==> src/rtl/twiddle_product_stage.sv <==
// Multiplies each accepted complex sample by its bin twiddle W^(n*k mod N), round/scale/saturate to 16-bit {re,im}.
// Latency 3 cycles from accept edge to prod_out; no backpressure, input gaps appear as prod_valid=0.
module twiddle_product_stage #(
  parameter int N     = 64,
  parameter int BIN_W = 6,
  parameter int FRAC  = 14,
  parameter int SCALE = 0
) (
  input  logic             clk,
  input  logic             nrst,
  input  logic [31:0]      sample_in,
  input  logic             sample_valid,
  input  logic             frame_start,
  input  logic [BIN_W-1:0] bin_k,
  output logic [BIN_W-1:0] tw_addr,
  input  logic [31:0]      tw_data,
  output logic [31:0]      prod_out,
  output logic             prod_valid,
  output logic             prod_first,
  output logic             prod_last,
  output logic             overrun
);

  typedef struct packed {
    logic signed [15:0] re;
    logic signed [15:0] im;
  } cplx_t;

  typedef struct packed {
    logic vld;
    logic first;
    logic last;
  } meta_t;

  typedef enum logic {IDLE, RUN} state_t;

  localparam int SH = FRAC + SCALE;
  localparam logic signed [33:0] RND = 34'sd1 <<< (SH - 1);

  state_t           state_q, state_d;
  logic [BIN_W-1:0] k_q, phase_q, n_q;
  logic             start_acc, run_acc, drop, is_last;

  cplx_t            s0_dat, s1_dat, tw;
  meta_t            m0, m1, m2;
  logic signed [31:0] p_rr, p_ii, p_ri, p_ir;
  logic signed [33:0] sum_re, sum_im, sh_re, sh_im;

  always_ff @(posedge clk or negedge nrst) begin
    if (!nrst) state_q <= IDLE;
    else       state_q <= state_d;
  end

  always_comb begin
    state_d = state_q;
    if (start_acc)    state_d = RUN;
    else if (is_last) state_d = IDLE;
  end

  // A frame_start with a valid sample restarts the frame from either state.
  always_comb begin
    start_acc = sample_valid & frame_start;
    run_acc   = 1'b0;
    drop      = 1'b0;
    case (state_q)
      IDLE: drop    = sample_valid & ~frame_start;
      RUN:  run_acc = sample_valid & ~frame_start;
      default: ;
    endcase
    is_last = run_acc && (n_q == BIN_W'(N - 1));
  end

  // E0: accept edge
  always_ff @(posedge clk or negedge nrst) begin
    if (!nrst) begin
      k_q     <= '0;
      phase_q <= '0;
      n_q     <= '0;
      tw_addr <= '0;
      s0_dat  <= '0;
      m0      <= '0;
      overrun <= 1'b0;
    end else begin
      m0 <= '{vld: start_acc | run_acc, first: start_acc, last: is_last};
      if (start_acc) begin
        k_q     <= bin_k;
        phase_q <= bin_k;
        n_q     <= BIN_W'(1);
        tw_addr <= '0;
        s0_dat  <= sample_in;
      end else if (run_acc) begin
        tw_addr <= phase_q;
        phase_q <= phase_q + k_q;
        n_q     <= n_q + BIN_W'(1);
        s0_dat  <= sample_in;
      end
      if (start_acc)  overrun <= 1'b0;
      else if (drop)  overrun <= 1'b1;
    end
  end

  assign tw = cplx_t'(tw_data);

  // E1 aligns the sample with the ROM read; E2 registers the partial products.
  always_ff @(posedge clk or negedge nrst) begin
    if (!nrst) begin
      s1_dat <= '0;
      m1     <= '0;
      m2     <= '0;
      p_rr   <= '0;
      p_ii   <= '0;
      p_ri   <= '0;
      p_ir   <= '0;
    end else begin
      s1_dat <= s0_dat;
      m1     <= m0;
      m2     <= m1;
      p_rr   <= s1_dat.re * tw.re;
      p_ii   <= s1_dat.im * tw.im;
      p_ri   <= s1_dat.re * tw.im;
      p_ir   <= s1_dat.im * tw.re;
    end
  end

  function automatic logic [15:0] sat16(input logic signed [33:0] v);
    if (v > 34'sd32767)       return 16'h7FFF;
    else if (v < -34'sd32768) return 16'h8000;
    else                      return v[15:0];
  endfunction

  always_comb begin
    sum_re = 34'(p_rr) - 34'(p_ii);
    sum_im = 34'(p_ri) + 34'(p_ir);
    sh_re  = (sum_re + RND) >>> SH;
    sh_im  = (sum_im + RND) >>> SH;
  end

  // E3: prod_out only moves on valid so it holds through gaps.
  always_ff @(posedge clk or negedge nrst) begin
    if (!nrst) begin
      prod_out   <= '0;
      prod_valid <= 1'b0;
      prod_first <= 1'b0;
      prod_last  <= 1'b0;
    end else begin
      prod_valid <= m2.vld;
      prod_first <= m2.vld & m2.first;
      prod_last  <= m2.vld & m2.last;
      if (m2.vld) prod_out <= {sat16(sh_re), sat16(sh_im)};
    end
  end

endmodule

==> config.mk <==
export PLATFORM = ihp-sg13g2
export DESIGN_NAME = twiddle_product_stage
export DESIGN_NICKNAME = d
export VERILOG_FILES = /design/src/rtl/twiddle_product_stage.sv
export SDC_FILE = /design/constraint.sdc
export NUM_CORES = 2
export LEC_CHECK = 0
export BUFFER_PORTS_ARGS = -buffer_cell sg13g2_buf_2
export CAP_MARGIN = 5
export CORE_UTILIZATION = 40
export CTS_CLUSTER_DIAMETER = 40
export DETAILED_ROUTE_END_ITERATION = 12
export MAX_ROUTING_LAYER = Metal4
export SYNTH_ARGS = -nofsm -noshare
export SYNTH_HDL_FRONTEND = slang
export SYNTH_SLANG_ARGS = --single-unit
==> constraint.sdc <==
create_clock -name clk -period 4.9 [get_ports clk]
set_input_delay 0.735 -clock clk [delete_from_list [all_inputs] [get_ports clk]]
set_output_delay 0.735 -clock clk [all_outputs]
set_load 0.005 [all_outputs]
==> ihp-sg13g2_excerpts/config.mk <==
# From ihp-sg13g2/config.mk (excerpt)
# A value set with ?= is a default, which the design's own settings replace.
export DONT_USE_CELLS += \
sg13g2_lgcp_1 \
sg13g2_sighold \
sg13g2_slgcp_1 \
sg13g2_dfrbp_2
export MIN_ROUTING_LAYER    ?= Metal2
export MAX_ROUTING_LAYER    ?= Metal5
==> ihp-sg13g2_excerpts/tech.lef <==
# From ihp-sg13g2/lef/sg13g2_tech.lef (excerpt)
LAYER Metal2
  TYPE ROUTING ;
  DIRECTION VERTICAL ;
  PITCH 0.48 ;
  WIDTH 0.20 ;
END Metal2
LAYER Metal3
  TYPE ROUTING ;
  DIRECTION HORIZONTAL ;
  PITCH 0.42 ;
  WIDTH 0.20 ;
END Metal3
LAYER Metal4
  TYPE ROUTING ;
  DIRECTION VERTICAL ;
  PITCH 0.48 ;
  WIDTH 0.20 ;
END Metal4
LAYER Metal5
  TYPE ROUTING ;
  DIRECTION HORIZONTAL ;
  PITCH 0.42 ;
  WIDTH 0.20 ;
END Metal5
# From ihp-sg13g2/lef/sg13g2_stdcell.lef (excerpt)
SITE CoreSite
  CLASS CORE ;
  SIZE 0.48 BY 3.78 ;
END CoreSite
==> ihp-sg13g2_excerpts/setRC.tcl <==
# From ihp-sg13g2/setRC.tcl (excerpt)
# kohm/um and pF/um, for estimates until the routed wires are extracted.
set_layer_rc -layer Metal2 -resistance 2.53519E-03 -capacitance 1.69121E-04
set_layer_rc -layer Metal3 -resistance 1.54329E-03 -capacitance 1.82832E-04
set_layer_rc -layer Metal4 -resistance 6.31424E-04 -capacitance 1.66454E-04
set_layer_rc -layer Metal5 -resistance 6.84051E-04 -capacitance 8.57431E-05
set_wire_rc -signal -resistance 2.07259E-03 -capacitance 1.73072E-04
set_wire_rc -clock -resistance 2.48603E-03 -capacitance 1.44812E-04
==> ihp-sg13g2_excerpts/cells.lib <==
/* An excerpt, not the whole library; the values are those that the flow read. It holds, for a
   selection of cell families, the type with the most instances after synthesis. It also covers part
   of the worst setup path after layout. Delay tables are given for some arcs of that path, cut to
   the rows and columns near its slews and loads. Where several tables fit an arc's edges, the
   slowest sets its delay; tables that set no delay on this path are left out. Other cells,
   attributes and tables are omitted. */
/* ihp-sg13g2/lib/sg13g2_stdcell_typ_1p20V_25C.lib */
library (sg13g2_stdcell_typ_1p20V_25C) {
  delay_model : table_lookup;
  capacitive_load_unit (1,pf);
  leakage_power_unit : "1pW";
  time_unit : "1ns";
  voltage_unit : "1V";
  nom_temperature : 25;
  nom_voltage : 1.2;
  operating_conditions (sg13g2_stdcell_typ_1p20V_25C) {
    process : 1;
    temperature : 25;
    voltage : 1.2;
  }
  lu_table_template (TIMING_DELAY_7x7ds1) {
    variable_1 : input_net_transition;
    variable_2 : total_output_net_capacitance;
  }
  cell (sg13g2_a21oi_2) {
    area : 14.5152;
    pin (Y) {
      direction : "output";
      function : "!((A1*A2)+B1)";
      max_capacitance : 0.6;
      timing () {
        related_pin : "A2";
        timing_sense : negative_unate;
        timing_type : combinational;
        cell_fall (TIMING_DELAY_7x7ds1) {
          index_1 ("0.0966, 0.174, 0.3294");
          index_2 ("0.001, 0.0468");
          values ( \
            "0.0687005, 0.175312", \
            "0.0866366, 0.20758", \
            "0.11129, 0.26087" \
          );
        }
      }
    }
    pin (A1) {
      direction : "input";
      capacitance : 0.00581304;
    }
    pin (A2) {
      direction : "input";
      capacitance : 0.00608028;
    }
    pin (B1) {
      direction : "input";
      capacitance : 0.00564011;
    }
  }
  cell (sg13g2_buf_1) {
    area : 7.2576;
    cell_leakage_power : 110.317;
    pin (X) {
      direction : "output";
      function : "A";
      max_capacitance : 0.3;
    }
    pin (A) {
      direction : "input";
      capacitance : 0.00226339;
    }
  }
  cell (sg13g2_buf_2) {
    area : 9.072;
    pin (X) {
      direction : "output";
      function : "A";
      max_capacitance : 0.6;
      timing () {
        related_pin : "A";
        timing_sense : positive_unate;
        timing_type : combinational;
        cell_rise (TIMING_DELAY_7x7ds1) {
          index_1 ("0.0186, 0.0966, 0.174");
          index_2 ("0.0468, 0.078");
          values ( \
            "0.126202, 0.169967", \
            "0.164723, 0.20844", \
            "0.190429, 0.234213" \
          );
        }
      }
    }
    pin (A) {
      direction : "input";
      capacitance : 0.00261926;
    }
  }
  cell (sg13g2_nand2_1) {
    area : 7.2576;
    cell_leakage_power : 81.2456;
    pin (Y) {
      direction : "output";
      function : "!(A*B)";
      max_capacitance : 0.3;
      timing () {
        related_pin : "A";
        timing_sense : negative_unate;
        timing_type : combinational;
        cell_fall (TIMING_DELAY_7x7ds1) {
          index_1 ("0.0186, 0.0966, 0.174");
          index_2 ("0.001, 0.0234");
          values ( \
            "0.0301493, 0.124142", \
            "0.0529312, 0.165599", \
            "0.0657727, 0.201198" \
          );
        }
      }
    }
    pin (A) {
      direction : "input";
      capacitance : 0.00288593;
    }
    pin (B) {
      direction : "input";
      capacitance : 0.00297812;
    }
  }
  cell (sg13g2_nor2_1) {
    area : 7.2576;
    cell_leakage_power : 82.9235;
    pin (Y) {
      direction : "output";
      function : "!(A+B)";
      max_capacitance : 0.3;
    }
    pin (A) {
      direction : "input";
      capacitance : 0.00304068;
    }
    pin (B) {
      direction : "input";
      capacitance : 0.00291906;
    }
  }
  cell (sg13g2_nor3_2) {
    area : 16.3296;
    pin (Y) {
      direction : "output";
      function : "!(A+B+C)";
      max_capacitance : 0.6;
      timing () {
        related_pin : "A";
        timing_sense : negative_unate;
        timing_type : combinational;
        cell_fall (TIMING_DELAY_7x7ds1) {
          index_1 ("0.0186, 0.0966");
          index_2 ("0.001, 0.0468, 0.078");
          values ( \
            "0.0262725, 0.0810748, 0.116136", \
            "0.0566135, 0.128272, 0.165481" \
          );
        }
      }
    }
    pin (A) {
      direction : "input";
      capacitance : 0.00575969;
    }
    pin (B) {
      direction : "input";
      capacitance : 0.0057518;
    }
    pin (C) {
      direction : "input";
      capacitance : 0.00557185;
    }
  }
  cell (sg13g2_o21ai_1) {
    area : 9.072;
    cell_leakage_power : 126.64;
    pin (Y) {
      direction : "output";
      function : "!((A1+A2)*B1)";
      max_capacitance : 0.3;
      timing () {
        related_pin : "A2";
        timing_sense : negative_unate;
        timing_type : combinational;
        cell_rise (TIMING_DELAY_7x7ds1) {
          index_1 ("0.0186, 0.0966, 0.174, 0.3294");
          index_2 ("0.001, 0.0234");
          values ( \
            "0.0584838, 0.216364", \
            "0.0878974, 0.251992", \
            "0.108542, 0.286795", \
            "0.138326, 0.351492" \
          );
        }
      }
    }
    pin (A1) {
      direction : "input";
      capacitance : 0.00337155;
    }
    pin (A2) {
      direction : "input";
      capacitance : 0.0033406;
    }
    pin (B1) {
      direction : "input";
      capacitance : 0.00320963;
    }
  }
  cell (sg13g2_xnor2_1) {
    area : 14.5152;
    cell_leakage_power : 194.767;
    pin (Y) {
      direction : "output";
      function : "!(A^B)";
      max_capacitance : 0.3;
      timing () {
        related_pin : "A";
        timing_sense : positive_unate;
        timing_type : combinational;
        when : "B";
        cell_rise (TIMING_DELAY_7x7ds1) {
          index_1 ("0.0186, 0.0966, 0.174, 0.3294");
          index_2 ("0.001, 0.0234");
          values ( \
            "0.0729248, 0.140903", \
            "0.10391, 0.172873", \
            "0.125105, 0.195179", \
            "0.155739, 0.228027" \
          );
        }
      }
    }
    pin (A) {
      direction : "input";
      capacitance : 0.00562179;
    }
    pin (B) {
      direction : "input";
      capacitance : 0.00508831;
    }
  }
}
# [Word-level counts from Yosys, hierarchy flattened]
# Index checks and enable logic that the tools add are counted.
# Widths: inputs -> output; s select.
[totals] regBits=262 input_bits=74 out_inout_bits=42
[classes] addsub=6 n_mul=4 n_lt_le_gt_ge=4 n_eq_ne=1 muxes=18 bitwise=6 reduce_logical=4
[op_table] cell="$mul 16x16->32" n=4
[op_table] cell="$add 33x15->34 const B" n=2
[op_table] cell="$mux 16" n=4
[op_table] cell="$mux 32" n=2
[op_table] cell="$gt 20x16->1 const B" n=2
[op_table] cell="$lt 20x16->1 const B" n=2
[op_table] cell="$mux 6" n=6
[op_table] cell="$add 32x32->33" n=1
[op_table] cell="$sub 32x32->33" n=1
[op_table] cell="$add 6x1->6 const B" n=1
[op_table] cell="$add 6x6->6" n=1
[op_table] cell="$eq 6x6->1 const B" n=1
[op_table] cell="$mux 1" n=6
[op_table] cell="$reduce_bool 2->1" n=3
[op_table] cell="$and 1x1->1" n=4
[op_table] cell="$logic_and 1x1->1" n=1
[op_table] cell="$not 1->1" n=1
[op_table] cell="$or 1x1->1" n=1

# [Depth between registers and ports, before layout]
[logic_depth] depth_word=6 mapped_depth=44 ltp_nobuf=31

# [Worst setup path after synthesis]
# Ideal clock, no wire load.
[synth_path] path_kind="input port to flip-flop" start="input port tw_data[3]" end="register p_ri[31]" setup_ns=0.126 arrival_ns=4.797 path_slack_ns=-0.023 cell_stages=38 path_buffers=8 path_cell_list="buf_4 buf_16 buf_16 nand2_1 xnor2_1 xnor2_1 xor2_1 xnor2_1 buf_1 mux2_1 nor3_1 o21ai_1 a221oi_1 buf_1 xnor2_1 xnor2_1 a21o_1 o21ai_1 [... 2 more ...] o21ai_1 buf_4 a21o_1 a21oi_1 nor2_2 a21oi_1 o21ai_1 a221oi_1 or3_1 a21o_1 buf_2 o21ai_1 and2_1 o21ai_1 o21ai_1 a221oi_1 o21ai_1 xnor2_1"
[synth_between] elab_chain_cells=1
[synth_lines] element="from (decl)" line="16" source="input logic [31:0] tw_data,"
[synth_lines] element="$mul 16x16->32" line="120" source="p_ri <= s1_dat.re * tw.im;"
[synth_lines] element="to (signal assigned)" line="120"
[synth_lines] element="to (decl)" line="46" source="logic signed [31:0] p_rr, p_ii, p_ri, p_ir;"
# Every way passes these cells.
# A chain may end at the register's enable or synchronous reset.

# [Worst setup path in the final report]
[layout_path] start="input port tw_data[5]" end="register p_ri[31]"
# The elaborated chain is that of the path after synthesis.

# [Cells and area after synthesis, for the excerpt's cell types]
[synth_cell_usage] cell_type="nand2_1" n=1753 total_area_um2=12722.6
[synth_cell_usage] cell_type="xnor2_1" n=1701 total_area_um2=24690.4
[synth_cell_usage] cell_type="o21ai_1" n=1061 total_area_um2=9625.4
[synth_cell_usage] cell_type="nor2_1" n=910 total_area_um2=6604.4
[synth_cell_usage] cell_type="buf_1" n=833 total_area_um2=6045.6
[synth_cell_usage] cell_type="buf_2" n=192 total_area_um2=1741.8
[synth_cell_usage] cell_type="a21oi_2" n=28 total_area_um2=406.4
[synth_cell_usage] cell_type="nor3_2" n=5 total_area_um2=81.6
[synth_cell_usage] cell_type="other types (32)" n=4288 total_area_um2=57595.8
[synth_cell_usage] cell_type="total" n=10771 total_area_um2=119514.0

# [Worst setup path after layout, arc by arc]
# With extracted wires. A load is pins plus wire; the timer also models wire resistance, so a delay can differ from the table's value at that load.
[layout_path_start] path_kind="input port to flip-flop" input_arrival_ns=0.7350
[layout_path_arcs] cell_type="buf_2" arc="A to X" edge_in_out="rise to rise" wire_delay_in_ns=0.0001 input_slew_ns=0.0003 fanout=7 load_pF=0.0622 cell_delay_ns=0.1370
[layout_path_arcs] cell_type="buf_8" arc="A to X" edge_in_out="rise to rise" wire_delay_in_ns=0.0034 input_slew_ns=0.1333 fanout=4 load_pF=0.0322 cell_delay_ns=0.1176
[layout_path_arcs] cell_type="nand2_1" arc="A to Y" edge_in_out="rise to fall" wire_delay_in_ns=0.0008 input_slew_ns=0.0337 fanout=2 load_pF=0.0092 cell_delay_ns=0.0703
[layout_path_arcs] cell_type="buf_1" arc="A to X" edge_in_out="fall to fall" wire_delay_in_ns=0.0000 input_slew_ns=0.0655 fanout=1 load_pF=0.0040 cell_delay_ns=0.0799
[layout_path_arcs] cell_type="o21ai_1" arc="B1 to Y" edge_in_out="fall to rise" wire_delay_in_ns=0.0000 input_slew_ns=0.0239 fanout=1 load_pF=0.0071 cell_delay_ns=0.0494
[layout_path_arcs] cell_type="nand2_2" arc="A to Y" edge_in_out="rise to fall" wire_delay_in_ns=0.0001 input_slew_ns=0.1047 fanout=2 load_pF=0.0158 cell_delay_ns=0.0898
[layout_path_arcs] cell_type="buf_2" arc="A to X" edge_in_out="fall to fall" wire_delay_in_ns=0.0004 input_slew_ns=0.0698 fanout=2 load_pF=0.0107 cell_delay_ns=0.0979
[layout_path_arcs] cell_type="a21o_1" arc="B1 to X" edge_in_out="fall to fall" wire_delay_in_ns=0.0002 input_slew_ns=0.0302 fanout=4 load_pF=0.0163 cell_delay_ns=0.1389
[layout_path_arcs] cell_type="a22oi_1" arc="A2 to Y" edge_in_out="fall to rise" wire_delay_in_ns=0.0002 input_slew_ns=0.0663 fanout=2 load_pF=0.0097 cell_delay_ns=0.1316
[layout_path_arcs] cell_type="buf_1" arc="A to X" edge_in_out="rise to rise" wire_delay_in_ns=0.0001 input_slew_ns=0.1259 fanout=1 load_pF=0.0086 cell_delay_ns=0.1135
[layout_path_arcs] cell_type="nor3_2" arc="A to Y" edge_in_out="rise to fall" wire_delay_in_ns=0.0001 input_slew_ns=0.0468 fanout=2 load_pF=0.0108 cell_delay_ns=0.0503
[layout_path_arcs] cell_type="buf_2" arc="A to X" edge_in_out="fall to fall" wire_delay_in_ns=0.0001 input_slew_ns=0.0499 fanout=3 load_pF=0.0228 cell_delay_ns=0.1049
[layout_path_arcs] cell_type="[... 17 more ...]"
[layout_path_arcs] cell_type="a21oi_2" arc="A2 to Y" edge_in_out="rise to fall" wire_delay_in_ns=0.0004 input_slew_ns=0.1093 fanout=1 load_pF=0.0047 cell_delay_ns=0.0804
[layout_path_arcs] cell_type="o21ai_1" arc="A2 to Y" edge_in_out="fall to rise" wire_delay_in_ns=0.0000 input_slew_ns=0.0430 fanout=2 load_pF=0.0091 cell_delay_ns=0.1256
[layout_path_arcs] cell_type="a221oi_1" arc="B2 to Y" edge_in_out="rise to fall" wire_delay_in_ns=0.0001 input_slew_ns=0.1231 fanout=1 load_pF=0.0044 cell_delay_ns=0.1034
[layout_path_arcs] cell_type="or3_1" arc="A to X" edge_in_out="fall to fall" wire_delay_in_ns=0.0000 input_slew_ns=0.0859 fanout=2 load_pF=0.0074 cell_delay_ns=0.1778
[layout_path_arcs] cell_type="a21o_1" arc="A1 to X" edge_in_out="fall to fall" wire_delay_in_ns=0.0001 input_slew_ns=0.0462 fanout=2 load_pF=0.0079 cell_delay_ns=0.1222
[layout_path_arcs] cell_type="o21ai_1" arc="A1 to Y" edge_in_out="fall to rise" wire_delay_in_ns=0.0001 input_slew_ns=0.0403 fanout=1 load_pF=0.0068 cell_delay_ns=0.1157
[layout_path_arcs] cell_type="and2_1" arc="A to X" edge_in_out="rise to rise" wire_delay_in_ns=0.0001 input_slew_ns=0.1039 fanout=2 load_pF=0.0094 cell_delay_ns=0.1266
[layout_path_arcs] cell_type="o21ai_1" arc="A2 to Y" edge_in_out="rise to fall" wire_delay_in_ns=0.0000 input_slew_ns=0.0514 fanout=2 load_pF=0.0095 cell_delay_ns=0.0868
[layout_path_arcs] cell_type="o21ai_1" arc="A2 to Y" edge_in_out="fall to rise" wire_delay_in_ns=0.0002 input_slew_ns=0.0826 fanout=1 load_pF=0.0066 cell_delay_ns=0.1236
[layout_path_arcs] cell_type="a221oi_1" arc="B1 to Y" edge_in_out="rise to fall" wire_delay_in_ns=0.0001 input_slew_ns=0.1053 fanout=1 load_pF=0.0047 cell_delay_ns=0.0973
[layout_path_arcs] cell_type="o21ai_1" arc="A2 to Y" edge_in_out="fall to rise" wire_delay_in_ns=0.0000 input_slew_ns=0.1232 fanout=1 load_pF=0.0067 cell_delay_ns=0.1382
[layout_path_arcs] cell_type="xnor2_1" arc="A to Y" edge_in_out="rise to rise" wire_delay_in_ns=0.0001 input_slew_ns=0.1119 fanout=1 load_pF=0.0037 cell_delay_ns=0.1165
[layout_capture] arrival_ns=5.3128 t_required_ns=5.1200 path_slack_ns=-0.1928

==> summary.md <==
| Metric | Value |
|---|---|
| Vias | 76600 |
| Max Clock Skew | 0.0297 ns |
| Die footprint | 338000 um^2 |
| Synth area leader | xnor2_1 |
| Worst Path Max Fanout | 7 |
| CTS tree | built |
| Yosys cell types | 40 |
| # DRC | 0 |
| 1st-iter DRT viols | 5281 |
| Global-route wire length before repair | 466 mm |
| Slowest CP cell | o21ai_1 |
| Dpl cells | 12500 |
| Placer Congestion | 0.641 |
| PortBufs | 115 |
| Metal4 wire len | 26.3 mm |
| Initial core utilization | 0.402 |
| Vias per cell | 5.94 |
| Crit path kind | in -> reg |
| Hold WC Path Type | reg -> reg |
| Top-area cell type share of the netlist area | 0.207 |
| Max Slew Vio Count | 0 |
| Vias in the first global route | 70200 |
| Post-Synthesis Cells | 10800 |
| Slew margin rel. | 0.792 |
| Wire length per cell | 24.0 um |
| Depth of the most critical reg-to-reg path | 39 |
| Worst-skew pair later-pin latency | 0.37 ns |
| Pins over their fanout limit | 1 |
| Critical Path Source | tw_data[5] |
| Hold Vio Cnt, Final | 0 |
| Failing checks | max-fanout violations, negative setup slack |
| Inserted Clock Buffers | 74 |
| Hpwl dp | 263 mm |
| Die H | 582 um |
| Syn_area_per_cell | 11.1 um^2 |
| Layout Area Growth over Synthesis | 16.2% |
| Die Wd | 582 um |
| Synth cell count leaders | nand2_1, xnor2_1, o21ai_1 |
| Yosys warning count | 1 |
| Ys flop type | dfrbpq_1 |
| Arrival @ worst endpoint | 5.31 ns |
| Net count, final | 12900 |
| R2r startpoint | s1_dat[26]$_DFF_PN0_ |
| Clock transition at path regs | 0.02 ns |
| Metal2 wire length | 150 mm |
| Crit path capture type | flip-flop |
| Setup violators final | 7 |
| Hold wc startpoint | m0[1]$_DFF_PN0_ |
| Ratio of cells with drive above 1 in the final layout | 0.0703 |
| R2R Setup Slk | -0.05 ns |
| GRT Util Overall | 0.156 |
| Clock root buffer | buf_16 |
| Drt pass-1 iters | 5 |
| CP Launch Type | input port |
| Outcome | finished, violations left |
| Synthesized area | 120000 um^2 |
| Most frequent CP cell | o21ai_1 |
| Global route total overflow | 0 |
| Most frequent cell after synthesis | nand2_1 |
| Syn nets | 10800 |
| Worst path max stage delay | 0.18 ns |
| Max frequency | 0.196 GHz |
| Clk sink count | 262 |
| Seq cells post-synth | 262 |
| Worst slew pin tran | 0.521 ns |
| Ranking of synthesized cells by area | xnor2_1, dfrbpq_1, nand2_1, o21ai_1, xor2_1 |
| Seq/Total Area, Yosys | 0.107 |
| Final WL | 310 mm |
| RSZ-0062 raised after global routing | true |
| Tap cell count | 0 |
| CTS Hold Bufs | 0 |
| Final worst-path cycle share | 1.04 |
| Max cap viols | 0 |
| Longest Clk Path Bufs | 3 |
| DRT antenna net count | 0 |
| CP required | 5.12 ns |
| Min setup slack post-route | -0.193 ns |
| Worst hold path depth | 0 |
| Std-Cell Rows | 144 |
| I/O pin cnt | 116 |
| Post-route insts no fill | 12900 |
| Core Box Area | 297000 um^2 |
| Largest net degree at the start of global routing | 17 |
| CTS H-tree depth | 4 |
| Minimum clock period | 5.09 ns |
| Fillers | 18600 |
| Metal3 WL | 133 mm |
| Initial antenna violation count | 0 |
==> kinds of logic after synthesis <==
logic type / count (synthesis) / share of synthesized area
AND/OR/NAND/NOR: 4360 / 0.298
buffers and inverters: 1540 / 0.118
multiplexers: 86 / 0.0131
AO/OA/AOI/OAI: 2256 / 0.188
XOR/XNOR: 2267 / 0.275
flip-flops: 262 / 0.107
==> critical path: cells and delay by family <==
kind                   cells  cell delay, ns
AO/OA/AOI/OAI             19            2.19
buffers and inverters     11            1.18
AND/OR/NAND/NOR           10            1.09
XOR/XNOR                   1            0.12
==> per-layer routing <==
| metal | up-vias | global-route usage | part of all wire |
|---|---|---|---|
| Metal4 | 0 | 0.00857 | 0.085 |
| Metal3 | 3661 | 0.181 | 0.43 |
| Metal2 | 33900 | 0.272 | 0.48 |
| Metal1 | 39000 | - | - |
| Metal5 | - | - | 0 |
==> sequential cells by signal, summed over array words and instances (netlist names), 6 cells and up <==
register / flops
phase_q: 6
p_ri: 32
k_q: 6
prod_out: 32
s1_dat: 32
p_rr: 32
s0_dat: 32
p_ir: 32
tw_addr: 6
p_ii: 32
n_q: 6
==> cell type report <==
cell class / instances / area (um^2) / area share
antenna: 3 / 16.3 / 0.000118
clock buffer: 95 / 4200 / 0.0302
timing repair buffer: 3244 / 26700 / 0.193
sequential: 262 / 12900 / 0.0927
inverter: 302 / 1660 / 0.0120
multi-input combinational: 8969 / 93200 / 0.671
clock inverter: 21 / 158 / 0.00114
==> cells in the final DEF (no fill, tap or decap), types with 205 or more instances in the layout <==
| cell | instances |
|---|---|
| a21oi_1 | 597 |
| a22oi_1 | 205 |
| and2_1 | 364 |
| buf_1 | 2675 |
| buf_2 | 389 |
| dfrbpq_1 | 243 |
| inv_1 | 298 |
| nand2_1 | 1719 |
| nand2b_1 | 262 |
| nor2_1 | 891 |
| o21ai_1 | 1061 |
| or2_1 | 290 |
| xnor2_1 | 1701 |
| xor2_1 | 566 |
==> repair_timing <==
action,4_1_cts,5_1_grt
resized for setup,44,352
endpoints found under the hold margin,0,0
setup endpoints to repair,10,57
pin swaps,60,367
setup buffers,42,243
==> final timing paths <==
kind | endpoint
max | p_ri[31]$_DFF_PN0_
min | m1[1]$_DFF_PN0_
max reg2reg | p_ri[31]$_DFF_PN0_
min reg2reg | m1[1]$_DFF_PN0_
max in group asynchronous | prod_out[4]$_DFFE_PN0P_
min in group asynchronous | s0_dat[3]$_DFFE_PN0P_
==> through the flow <==
step	hold slack [ns]	cell area [um^2]	util	worst slack (ns)	TNS [ns]
final	0.188	139000	0.467	-0.193	-0.581
after CTS	0.189	135000	0.455	0.00242	0
after detailed placement	0.184	130000	0.439	-0.770	-11.68
after global routing	0.185	139000	0.467	-0.406	-2.19
after floorplan	0.184	120000	-	0.000853	0
after global placement	0.185	130000	0.439	-0.683	-8.16
Power is not shown: default switching activity piles up to over one toggle a cycle in this logic, so the estimate is an artifact.
